### src/rtl/buffer_pair_reader.sv
// Read-side sequencer for a dual-read-port register buffer: walks the buffer, registers operand pairs
// and streams them over valid/ready. Optional continuous mode: BUFFER_PAIR_READER_CONT_EN.
module buffer_pair_reader #(
   parameter int DataWidth   = 8,
   parameter int BufferSize  = 4,
   parameter int BufferWidth = 2
) (
   input  logic                   clk,
   input  logic                   aclr,
   input  logic                   clk_en,
   input  logic                   start,
`ifdef BUFFER_PAIR_READER_CONT_EN
   input  logic                   stop,
`endif
   input  logic [BufferWidth:0]   count,
   input  logic [BufferWidth-1:0] offset,
   output logic [BufferWidth-1:0] R_Addr1,
   output logic [BufferWidth-1:0] R_Addr2,
   input  logic [DataWidth-1:0]   DataIn1,
   input  logic [DataWidth-1:0]   DataIn2,
   output logic                   out_valid,
   input  logic                   out_ready,
   output logic [DataWidth-1:0]   out_data1,
   output logic [DataWidth-1:0]   out_data2,
   output logic                   busy,
   output logic                   done
);

   typedef enum logic [1:0] {
      S_IDLE,
      S_RUN,
      S_DRAIN
   } state_t;

   localparam logic [BufferWidth-1:0] LastIdx = BufferWidth'(BufferSize - 1);
   localparam logic [BufferWidth:0]   SizeExt = (BufferWidth + 1)'(BufferSize);

   state_t                 state_q, state_d;
   logic [BufferWidth-1:0] ptr_q, ptr_d;
   logic [BufferWidth-1:0] addr2_q, addr2_d;
   logic [BufferWidth:0]   issued_q, issued_d;
   logic [BufferWidth:0]   len_q, len_d;
   logic [BufferWidth-1:0] offset_q, offset_d;
   logic                   valid_q, valid_d;
   logic [DataWidth-1:0]   data1_q, data1_d;
   logic [DataWidth-1:0]   data2_q, data2_d;
   logic                   done_q, done_d;

   logic                   load;
   logic                   xfer;
   logic                   last;
   logic                   exit_run;
   logic [BufferWidth-1:0] ptr_inc;
   logic [BufferWidth:0]   issued_nxt;

   // Modular add of two in-range indices; operands are both < BufferSize.
   function automatic logic [BufferWidth-1:0] wrap_add(input logic [BufferWidth-1:0] a,
                                                       input logic [BufferWidth-1:0] b);
      logic [BufferWidth:0] s;
      s = {1'b0, a} + {1'b0, b};
      if (s >= SizeExt) s = s - SizeExt;
      return s[BufferWidth-1:0];
   endfunction

   assign load    = (state_q == S_RUN) && (!valid_q || out_ready);
   assign xfer    = valid_q && out_ready;
   assign last    = (issued_q == (len_q - 1'b1));
   assign ptr_inc = (ptr_q == LastIdx) ? '0 : ptr_q + 1'b1;

`ifdef BUFFER_PAIR_READER_CONT_EN
   assign exit_run   = stop;
   assign issued_nxt = last ? '0 : issued_q + 1'b1;
`else
   assign exit_run   = last;
   assign issued_nxt = issued_q + 1'b1;
`endif

   always_ff @(posedge clk or posedge aclr) begin
      if (aclr) begin
         state_q  <= S_IDLE;
         ptr_q    <= '0;
         addr2_q  <= '0;
         issued_q <= '0;
         len_q    <= '0;
         offset_q <= '0;
         valid_q  <= 1'b0;
         data1_q  <= '0;
         data2_q  <= '0;
         done_q   <= 1'b0;
      end else if (clk_en) begin
         state_q  <= state_d;
         ptr_q    <= ptr_d;
         addr2_q  <= addr2_d;
         issued_q <= issued_d;
         len_q    <= len_d;
         offset_q <= offset_d;
         valid_q  <= valid_d;
         data1_q  <= data1_d;
         data2_q  <= data2_d;
         done_q   <= done_d;
      end
   end

   always_comb begin : next_state
      state_d = state_q;
      case (state_q)
         S_IDLE:  if (start && (count != '0)) state_d = S_RUN;
         S_RUN:   if (load && exit_run) state_d = S_DRAIN;
         S_DRAIN: if (xfer) state_d = S_IDLE;
         default: state_d = S_IDLE;
      endcase
   end

   always_comb begin : datapath
      ptr_d    = ptr_q;
      addr2_d  = addr2_q;
      issued_d = issued_q;
      len_d    = len_q;
      offset_d = offset_q;
      valid_d  = valid_q;
      data1_d  = data1_q;
      data2_d  = data2_q;
      done_d   = 1'b0;
      case (state_q)
         S_IDLE: begin
            if (start) begin
               if (count == '0) begin
                  done_d = 1'b1;
               end else begin
                  len_d    = count;
                  offset_d = offset;
                  ptr_d    = '0;
                  addr2_d  = wrap_add('0, offset);
                  issued_d = '0;
               end
            end
         end
         S_RUN: begin
            // Addresses advance with the load so the next pair is already presented by the buffer.
            if (load) begin
               data1_d  = DataIn1;
               data2_d  = DataIn2;
               valid_d  = 1'b1;
               issued_d = issued_nxt;
               ptr_d    = ptr_inc;
               addr2_d  = wrap_add(ptr_inc, offset_q);
            end
         end
         S_DRAIN: begin
            if (xfer) begin
               valid_d = 1'b0;
               done_d  = 1'b1;
            end
         end
         default: ;
      endcase
   end

   always_comb begin : outputs
      R_Addr1   = ptr_q;
      R_Addr2   = addr2_q;
      out_valid = valid_q;
      out_data1 = data1_q;
      out_data2 = data2_q;
      busy      = (state_q != S_IDLE);
      done      = done_q;
   end

endmodule

### config.mk
export PLATFORM = asap7
export DESIGN_NAME = buffer_pair_reader
export DESIGN_NICKNAME = d
export VERILOG_FILES = /design/src/rtl/buffer_pair_reader.sv
export SDC_FILE = /design/constraint.sdc
export NUM_CORES = 1
export LEC_CHECK = 0
export BUFFER_PORTS_ARGS = -buffer_cell BUFx2_ASAP7_75t_R
export CORE_MARGIN = 1
export CORE_UTILIZATION = 40
export CORNER = BC
export DETAILED_ROUTE_END_ITERATION = 16
export PLACE_DENSITY = 0.74
export SYNTH_ARGS = -nofsm -noshare
export SYNTH_HDL_FRONTEND = slang
export SYNTH_SLANG_ARGS = --single-unit
### constraint.sdc
# times in ps, capacitances in fF
create_clock -name clk -period 500 [get_ports clk]
set_input_delay 75 -clock clk [delete_from_list [all_inputs] [get_ports clk]]
set_output_delay 75 -clock clk [all_outputs]
set_load 1 [all_outputs]
==> flow_metrics.env, run 1 <==
export IMPL_clkLatencyLatePin_ps=38
export IMPL_gp_congestion=0.524
export IMPL_rrSetupSlack_ps=283
export IMPL_p_per_area_nw_per_um2=16700
export IMPL_slew_viol_final=0
export IMPL_fin_crit_ps=217
export IMPL_fin_tns_setup_ps=0
export IMPL_sw_frac_of_total=0.349
export IMPL_dp_cells=297
export IMPL_yosys_top_cells_area="DFFASRHQNx1 (49%), OA21x2 (11%), NAND2x1 (8.1%)"
export IMPL_cts_setup_buffers=0
export IMPL_pwr_share_comb=0.462
export IMPL_design_core_area_um2=59.2
export IMPL_final_cell_mix="BUFx2 (54), DFFASRHQNx1 (32), TIEHIx1 (32), INVx1 (32), OA21x2 (26)"
export IMPL_area_growth_syn_to_layout_pct=23.6
export IMPL_fmax_ghz=4.60
export IMPL_cts_max_path_buffers=2
export IMPL_grt_pass1_wl_um=680
export IMPL_cp_required_ps=526
export IMPL_final_common_cell="BUFx2"
export IMPL_drive_above_1_share=0.394
export IMPL_track_usage=0.0535
export IMPL_cts_made_buffers=5
export IMPL_placed_cell_area_um2=30.0
export IMPL_r2r_start="state_q[1]"
export IMPL_portBuffers=48
export IMPL_die_w_um=9.89
export IMPL_r2r_end="out_data2[6]"
export IMPL_outcome="finished, final reports clean"
export IMPL_hold_class="reg -> reg"
export IMPL_dp_hpwl_um=310
export IMPL_p_seq_frac=0.413
export IMPL_hp_start="issued_q[1]"
export IMPL_period_share=0.435
export IMPL_overflow=0
export IMPL_yosysTopAreaCell="DFFASRHQNx1"
export IMPL_critPathCaptureType="flop"
export IMPL_clkPwrFrac=0.125
export IMPL_routed_wl_um=416
export IMPL_num_antenna_cells=0
export IMPL_start_kind="flop"
export IMPL_cap_violations=0
export IMPL_synth_top_area_share=0.488
export IMPL_fin_nets=274
export IMPL_avgViaCountPerCell=5.37
export IMPL_cts_resized=0
export IMPL_worst_slew_pin_slew_ps=195
export IMPL_drtIter0Drc=24
export IMPL_htree_levels=2
export IMPL_setup_violations=0
export IMPL_grt_max_degree=38
export IMPL_leakagePower_uw=0.0149
export IMPL_p_sw_uw=180
export IMPL_synthCells=172
export IMPL_fillers=356
export IMPL_slew_headroom=0.392
export IMPL_grt_pass1_vias=1626
export IMPL_vias=1637
export IMPL_wl_per_cell_um=1.36
export IMPL_finalHoldViolations=0
export IMPL_first_pass_iters=3
export IMPL_crit_end="out_data2[6]"
export IMPL_drc=0
export IMPL_cp_startpoint="state_q[1]"
export IMPL_synth_seq_area_share=0.488
export IMPL_ant_nets=0
export IMPL_stdcell_area_um2=30.7
export IMPL_hold_buffers=0
export IMPL_crit_arrival_ps=243
export IMPL_ys_warn_count=1
export IMPL_initial_core_util=0.420
export IMPL_syn_area_um2=24.9
export IMPL_synth_seq_cells=32
export IMPL_fin_cells=305
export IMPL_clkSinkCount=32
export IMPL_syn_area_per_cell_um2=0.145
export IMPL_num_rows=28
export IMPL_yosysUniqueCellTypes=27
export IMPL_clock_root_buffer="BUFx2"
export IMPL_cp_max_fo=37
export IMPL_die_h_um=9.89
export IMPL_pin_count=49
export IMPL_peakVddDrop_mv=3.01
export IMPL_clk_pin_slew_ps=24
export IMPL_fp_dieArea_um2=97.7
export IMPL_fin_skew_ps=3.51
export IMPL_cts_tree="done"
export IMPL_r2r_cells=5
export IMPL_hold_depth=1
export IMPL_criticalPathCategory="reg -> reg"
export IMPL_intPower_uw=335
export IMPL_rsz0062_at_grt="no"
## metal layers
| layer | wire, µm | GRT usage | vias to the layer above | part of all wire |
|---|---|---|---|---|
| M5 | 36 | 0.0340 | 0 | 0.087 |
| M6 | 0 | 0 | 0 | 0 |
| M7 | 0 | 0 | - | 0 |
| M2 | 156 | 0.109 | 862 | 0.38 |
| M4 | 30 | 0.0227 | 37 | 0.072 |
| M3 | 192 | 0.0988 | 81 | 0.46 |
| M1 | - | - | 657 | - |
## kinds of logic after synthesis
family	synth area share
XOR/XNOR	0.0322
AND/OR/NAND/NOR	0.168
buffers and inverters	0.111
AO/OA/AOI/OAI	0.199
flip-flops	0.488
other	0.00176
## registers in the layout, summed over array words and instances (netlist names)
name / flops
out_data1: 8
out_data2: 8
issued_q: 3
len_q: 3
R_Addr1: 2
R_Addr2: 2
offset_q: 2
state_q: 2
done: 1
out_valid: 1
## worst min path at each step
stage | endpoint | slack (ps)
3_3_place_gp | issued_q[1] | 44
2_1_floorplan | issued_q[1] | 42
3_5_place_dp | issued_q[1] | 44
5_1_grt | issued_q[1] | 46
6_report | issued_q[1] | 45
4_1_cts | issued_q[1] | 44
## through the flow
stage	worst slack, ps	total power (µW)	util	hold slack, ps
6_report	283	514	0.519	44.8
5_1_grt	277	533	0.519	46.1
4_1_cts	287	518	0.519	44.5
3_5_place_dp	255	454	0.507	43.7
3_3_place_gp	257	451	0.507	43.8
2_1_floorplan	299	416	-	41.8
## power by group through the flow
| stage | Sequential [µW] | Clock (µW) | Combinational, µW |
|---|---|---|---|
| final | 212 | 64.5 | 237 |
| after global routing | 216 | 68.5 | 249 |
| after CTS | 213 | 66.1 | 239 |
| after detailed placement | 216 | 0 | 238 |
| after global placement | 215 | 0 | 235 |
| after floorplan | 198 | 0 | 218 |
## area by class of cell
cell class	instances	area, µm²	area share
multi-input combinational	97	9.93	0.323
clock inverter	1	0.0729	0.00237
tie	32	1.40	0.0455
inverter	32	1.40	0.0455
clock buffer	7	0.671	0.0218
sequential	32	12.1	0.395
tap	56	1.63	0.0531
timing repair buffer	48	3.50	0.114
## critical path: stages (launching register included)
cell         delay, ps
DFFASRHQNx1         65
NAND2x2              9
OR2x2               20
OR2x2               59
NAND2x1             22
OA21x2              18
## Yosys cell counts, drive strengths merged
master      n
TIEHI       1
OR4         1
XNOR2       3
AND3        2
AOI22       1
OR2         5
OA21       26
NOR2        2
OAI21       5
AO22        2
XOR2        2
AND4        1
OAI22       1
OR3         4
AO21       10
DFFASRHQN  32
BUF        10
AND5        1
AOI211      1
AND2        3
AOI21       1
NAND2      26
INV        32
(Power assumes the default switching activity.)
==> inputs of run 2 (changes only) <==
clock period = 210 ps   (was 500 ps; I/O delays follow)
==> flow_metrics.env, run 2 (synthesized netlist as in run 1, its figures left out) <==
export IMPL_fmax_ghz=5.42
export IMPL_slew_viol_final=0
export IMPL_cp_required_ps=234
export IMPL_grt_pass1_vias=1593
export IMPL_worst_slew_pin_slew_ps=70.1
export IMPL_finalHoldViolations=0
export IMPL_outcome="finished, final reports clean"
export IMPL_hold_class="in -> reg"
export IMPL_crit_arrival_ps=208
export IMPL_peakVddDrop_mv=6.26
export IMPL_cts_max_path_buffers=2
export IMPL_grt_max_degree=33
export IMPL_num_rows=28
export IMPL_gp_congestion=0.515
export IMPL_final_common_cell="BUFx2"
export IMPL_critPathCaptureType="flop"
export IMPL_cap_violations=0
export IMPL_num_antenna_cells=0
export IMPL_fin_tns_setup_ps=0
export IMPL_fp_dieArea_um2=97.7
export IMPL_htree_levels=2
export IMPL_clkSinkCount=32
export IMPL_drtIter0Drc=60
export IMPL_grt_pass1_wl_um=683
export IMPL_wl_per_cell_um=1.35
export IMPL_die_h_um=9.89
export IMPL_first_pass_iters=3
export IMPL_p_seq_frac=0.406
export IMPL_dp_hpwl_um=326
export IMPL_fin_nets=278
export IMPL_cts_tree="done"
export IMPL_cp_max_fo=9
export IMPL_hold_buffers=0
export IMPL_vias=1674
export IMPL_criticalPathCategory="reg -> reg"
export IMPL_track_usage=0.0552
export IMPL_drive_above_1_share=0.403
export IMPL_leakagePower_uw=0.0154
export IMPL_initial_core_util=0.420
export IMPL_avgViaCountPerCell=5.42
export IMPL_cts_setup_buffers=0
export IMPL_rsz0062_at_grt="no"
export IMPL_final_cell_mix="BUFx2 (54), DFFASRHQNx1 (32), TIEHIx1 (32), INVx1 (32), OA21x2 (26)"
export IMPL_start_kind="flop"
export IMPL_slew_headroom=0.781
export IMPL_period_share=0.878
export IMPL_pwr_share_comb=0.470
export IMPL_sw_frac_of_total=0.348
export IMPL_cts_made_buffers=5
export IMPL_setup_violations=0
export IMPL_overflow=0
export IMPL_ant_nets=0
export IMPL_fin_crit_ps=184
export IMPL_portBuffers=48
export IMPL_design_core_area_um2=59.2
export IMPL_routed_wl_um=418
export IMPL_clock_root_buffer="BUFx2"
export IMPL_clkLatencyLatePin_ps=37
export IMPL_pin_count=49
export IMPL_fin_skew_ps=3.07
export IMPL_p_per_area_nw_per_um2=39600
export IMPL_cts_resized=0
export IMPL_fin_hold_ws_ps=5.14
export IMPL_p_sw_uw=429
export IMPL_die_w_um=9.89
export IMPL_intPower_uw=803
export IMPL_drc=0
export IMPL_area_growth_syn_to_layout_pct=25.2
export IMPL_clk_pin_slew_ps=23
export IMPL_clkPwrFrac=0.124
-- run 2: changes by cell type in the layout (fill, tap and decap cells not counted) --
cell / change
BUFx3: +3
BUFx6f: +1
-- run 2: worst paths after layout --
kind | slack (ps) | to | start | cells after the start
max | 26 | offset_q[0] | state_q[0] | 5
min | 5 | out_data1[4] | DataIn1[4] | 2
max reg2reg | 26 | offset_q[0] | state_q[0] | 5
min reg2reg | 45 | issued_q[1] | issued_q[1] | 1
max in group asynchronous | 176 | issued_q[2] | aclr | 3
min in group asynchronous | 16 | len_q[0] | aclr | 3
-- run 2: through the flow --
| step | total power (µW) | cell area (µm²) | utilization | cells | worst slack, ps |
|---|---|---|---|---|---|
| floorplan | 992 | 26.2 | - | 203 | 41.7 |
| global placement | 1090 | 30.4 | 0.514 | 301 | 34.4 |
| detailed placement | 1090 | 30.4 | 0.514 | 301 | 30.7 |
| CTS | 1240 | 31.1 | 0.526 | 309 | 26.1 |
| global route | 1280 | 31.1 | 0.526 | 309 | 19.6 |
| finish | 1230 | 31.1 | 0.526 | 309 | 25.6 |
-- run 2: worst max-delay path, cell delays in order (launching register included) --
cell and delay, ps:
DFFASRHQNx1 63, AND2x2 25, AND3x1 26, NAND2x1 26, NAND2x1 14, OA21x2 17
-- run 2: power by group through the flow --
| stage | registers, µW | clock network [µW] | logic [µW] |
|---|---|---|---|
| 5_1_grt | 510 | 162 | 607 |
| 3_5_place_dp | 509 | 0 | 583 |
| 6_report | 501 | 152 | 579 |
| 3_3_place_gp | 507 | 0 | 578 |
| 4_1_cts | 502 | 156 | 585 |
| 2_1_floorplan | 472 | 0 | 520 |
-- run 2: area by class of cell --
cell class                 count  area (µm²)
tap                           56        1.63
sequential                    32        12.1
multi-input combinational     97        9.93
fill                         342        28.1
clock buffer                   7       0.671
timing repair buffer          52        3.91
tie                           32        1.40
clock inverter                 1      0.0729
inverter                      32        1.40
-- run 2: layer usage --
| layer | GRT usage | wire length, µm | part of all wire | up-vias |
|---|---|---|---|---|
| M3 | 0.0988 | 198 | 0.47 | 88 |
| M4 | 0.0248 | 39 | 0.093 | 36 |
| M6 | 0 | 0 | 0 | 0 |
| M1 | - | - | - | 665 |
| M5 | 0.0336 | 31 | 0.074 | 0 |
| M2 | 0.117 | 149 | 0.36 | 885 |
| M7 | 0 | 0 | 0 | - |
==> inputs of run 3 (changes only) <==
CORE_ASPECT_RATIO = 0.7   (was not set)
==> flow_metrics.env, run 3 (synthesized netlist as in run 1, its figures left out) <==
export IMPL_period_share=0.844
export IMPL_portBuffers=48
export IMPL_gp_congestion=0.545
export IMPL_fillers=322
export IMPL_peakVddDrop_mv=6.60
export IMPL_cts_tree="done"
export IMPL_drtIter0Drc=13
export IMPL_drc=0
export IMPL_hold_class="in -> reg"
export IMPL_wl_per_cell_um=1.46
export IMPL_dp_hpwl_um=334
export IMPL_ant_nets=0
export IMPL_htree_levels=2
export IMPL_fp_dieArea_um2=98.2
export IMPL_track_usage=0.0571
export IMPL_rrSetupSlack_ps=33
export IMPL_fin_skew_ps=2.64
export IMPL_intPower_uw=809
export IMPL_clkLatencyLatePin_ps=36
export IMPL_routed_wl_um=438
export IMPL_p_per_area_nw_per_um2=39900
export IMPL_start_kind="flop"
export IMPL_area_growth_syn_to_layout_pct=24.5
export IMPL_fin_nets=279
export IMPL_final_common_cell="BUFx2"
export IMPL_design_core_area_um2=60.9
export IMPL_fin_crit_ps=177
export IMPL_die_w_um=11.4
export IMPL_clock_root_buffer="BUFx2"
export IMPL_first_pass_iters=3
export IMPL_fin_tns_setup_ps=0
export IMPL_criticalPathCategory="reg -> reg"
export IMPL_grt_pass1_wl_um=726
export IMPL_crit_arrival_ps=201
export IMPL_cts_max_path_buffers=2
export IMPL_cts_made_buffers=5
export IMPL_cp_max_fo=13
export IMPL_clkSinkCount=32
export IMPL_pwr_share_comb=0.479
export IMPL_die_h_um=8.60
export IMPL_sw_frac_of_total=0.345
export IMPL_pre_cts_ws_ps=30.9
export IMPL_drive_above_1_share=0.403
export IMPL_overflow=0
export IMPL_critPathCaptureType="flop"
export IMPL_slew_headroom=0.780
export IMPL_final_cell_mix="BUFx2 (53), DFFASRHQNx1 (32), TIEHIx1 (32), INVx1 (32), OA21x2 (26)"
export IMPL_fmax_ghz=5.64
export IMPL_r2r_start="out_valid"
export IMPL_hold_depth=2
export IMPL_cp_startpoint="out_valid"
export IMPL_initial_core_util=0.409
export IMPL_finalHoldViolations=0
export IMPL_hold_buffers=0
export IMPL_cts_setup_buffers=0
export IMPL_worst_slew_pin_slew_ps=70.5
export IMPL_setup_violations=0
export IMPL_pin_count=49
export IMPL_r2r_end="out_data1[5]"
export IMPL_cp_required_ps=234
export IMPL_grt_pass1_vias=1652
export IMPL_clkPwrFrac=0.119
export IMPL_clk_pin_slew_ps=21
export IMPL_slew_viol_final=0
export IMPL_hp_start="DataIn1[5]"
export IMPL_cts_resized=0
export IMPL_vias=1695
export IMPL_wl_m4_um=40
export IMPL_p_sw_uw=427
export IMPL_num_rows=24
export IMPL_drt_m2_wl_um=171
export IMPL_outcome="finished, final reports clean"
export IMPL_rsz0062_at_grt="no"
export IMPL_m3_length_um=194
export IMPL_leakagePower_uw=0.0154
export IMPL_num_antenna_cells=0
export IMPL_p_seq_frac=0.401
export IMPL_r2r_cells=6
export IMPL_avgViaCountPerCell=5.63
export IMPL_layout_setup_ws_ps=32.7
export IMPL_cap_violations=0
export IMPL_hold_end="out_data1[5]"
export IMPL_grt_max_degree=33
-- run 3: power groups by stage --
stage | Combinational [µW] | Sequential [µW] | Clock (µW)
2_1_floorplan | 520 | 472 | 0
5_1_grt | 623 | 504 | 158
3_3_place_gp | 588 | 504 | 0
3_5_place_dp | 595 | 503 | 0
6_report | 593 | 496 | 148
4_1_cts | 598 | 497 | 151
-- run 3: layout make-up --
class | instances | area, µm² | area share
clock buffer | 7 | 0.714 | 0.0231
inverter | 32 | 1.40 | 0.0452
multi-input combinational | 97 | 9.93 | 0.321
sequential | 32 | 12.1 | 0.392
tap | 48 | 1.40 | 0.0452
tie | 32 | 1.40 | 0.0452
timing repair buffer | 53 | 3.99 | 0.129
-- run 3: layer usage --
layer,share of wire,up-vias,global-route usage
M7,0,-,0
M6,0,0,0
M5,0.073,0,0.0321
M4,0.091,35,0.0249
M3,0.44,104,0.103
M2,0.39,890,0.121
M1,-,666,-
-- run 3: worst max-delay path by stage --
| stage | endpoint | depth (start not counted) |
|---|---|---|
| 2_1_floorplan | out_data1[3] | 8 |
| 6_report | out_data1[5] | 6 |
| 3_3_place_gp | R_Addr1[1] | 7 |
| 3_5_place_dp | R_Addr1[1] | 7 |
| 4_1_cts | R_Addr1[1] | 6 |
| 5_1_grt | R_Addr1[1] | 6 |
-- run 3: per-stage QoR --
stage / total power [µW] / cell area, µm² / instances / utilization / hold WS (ps)
final: 1240 / 31.0 / 301 / 0.509 / 6.84
after global routing: 1280 / 31.0 / 301 / 0.509 / 4.20
after CTS: 1250 / 31.0 / 301 / 0.509 / 5.89
after detailed placement: 1100 / 30.3 / 294 / 0.497 / 44.6
after global placement: 1090 / 30.3 / 294 / 0.497 / 44.7
after floorplan: 992 / 26.2 / 203 / - / 35.2
-- run 3: worst max-delay path, cell delays in order, from the launching register on --
cell and delay (ps):
DFFASRHQNx1 51, OR2x2 23, INVx1 6, OR2x2 25
BUFx3 27, NAND2x1 12, OA21x2 16
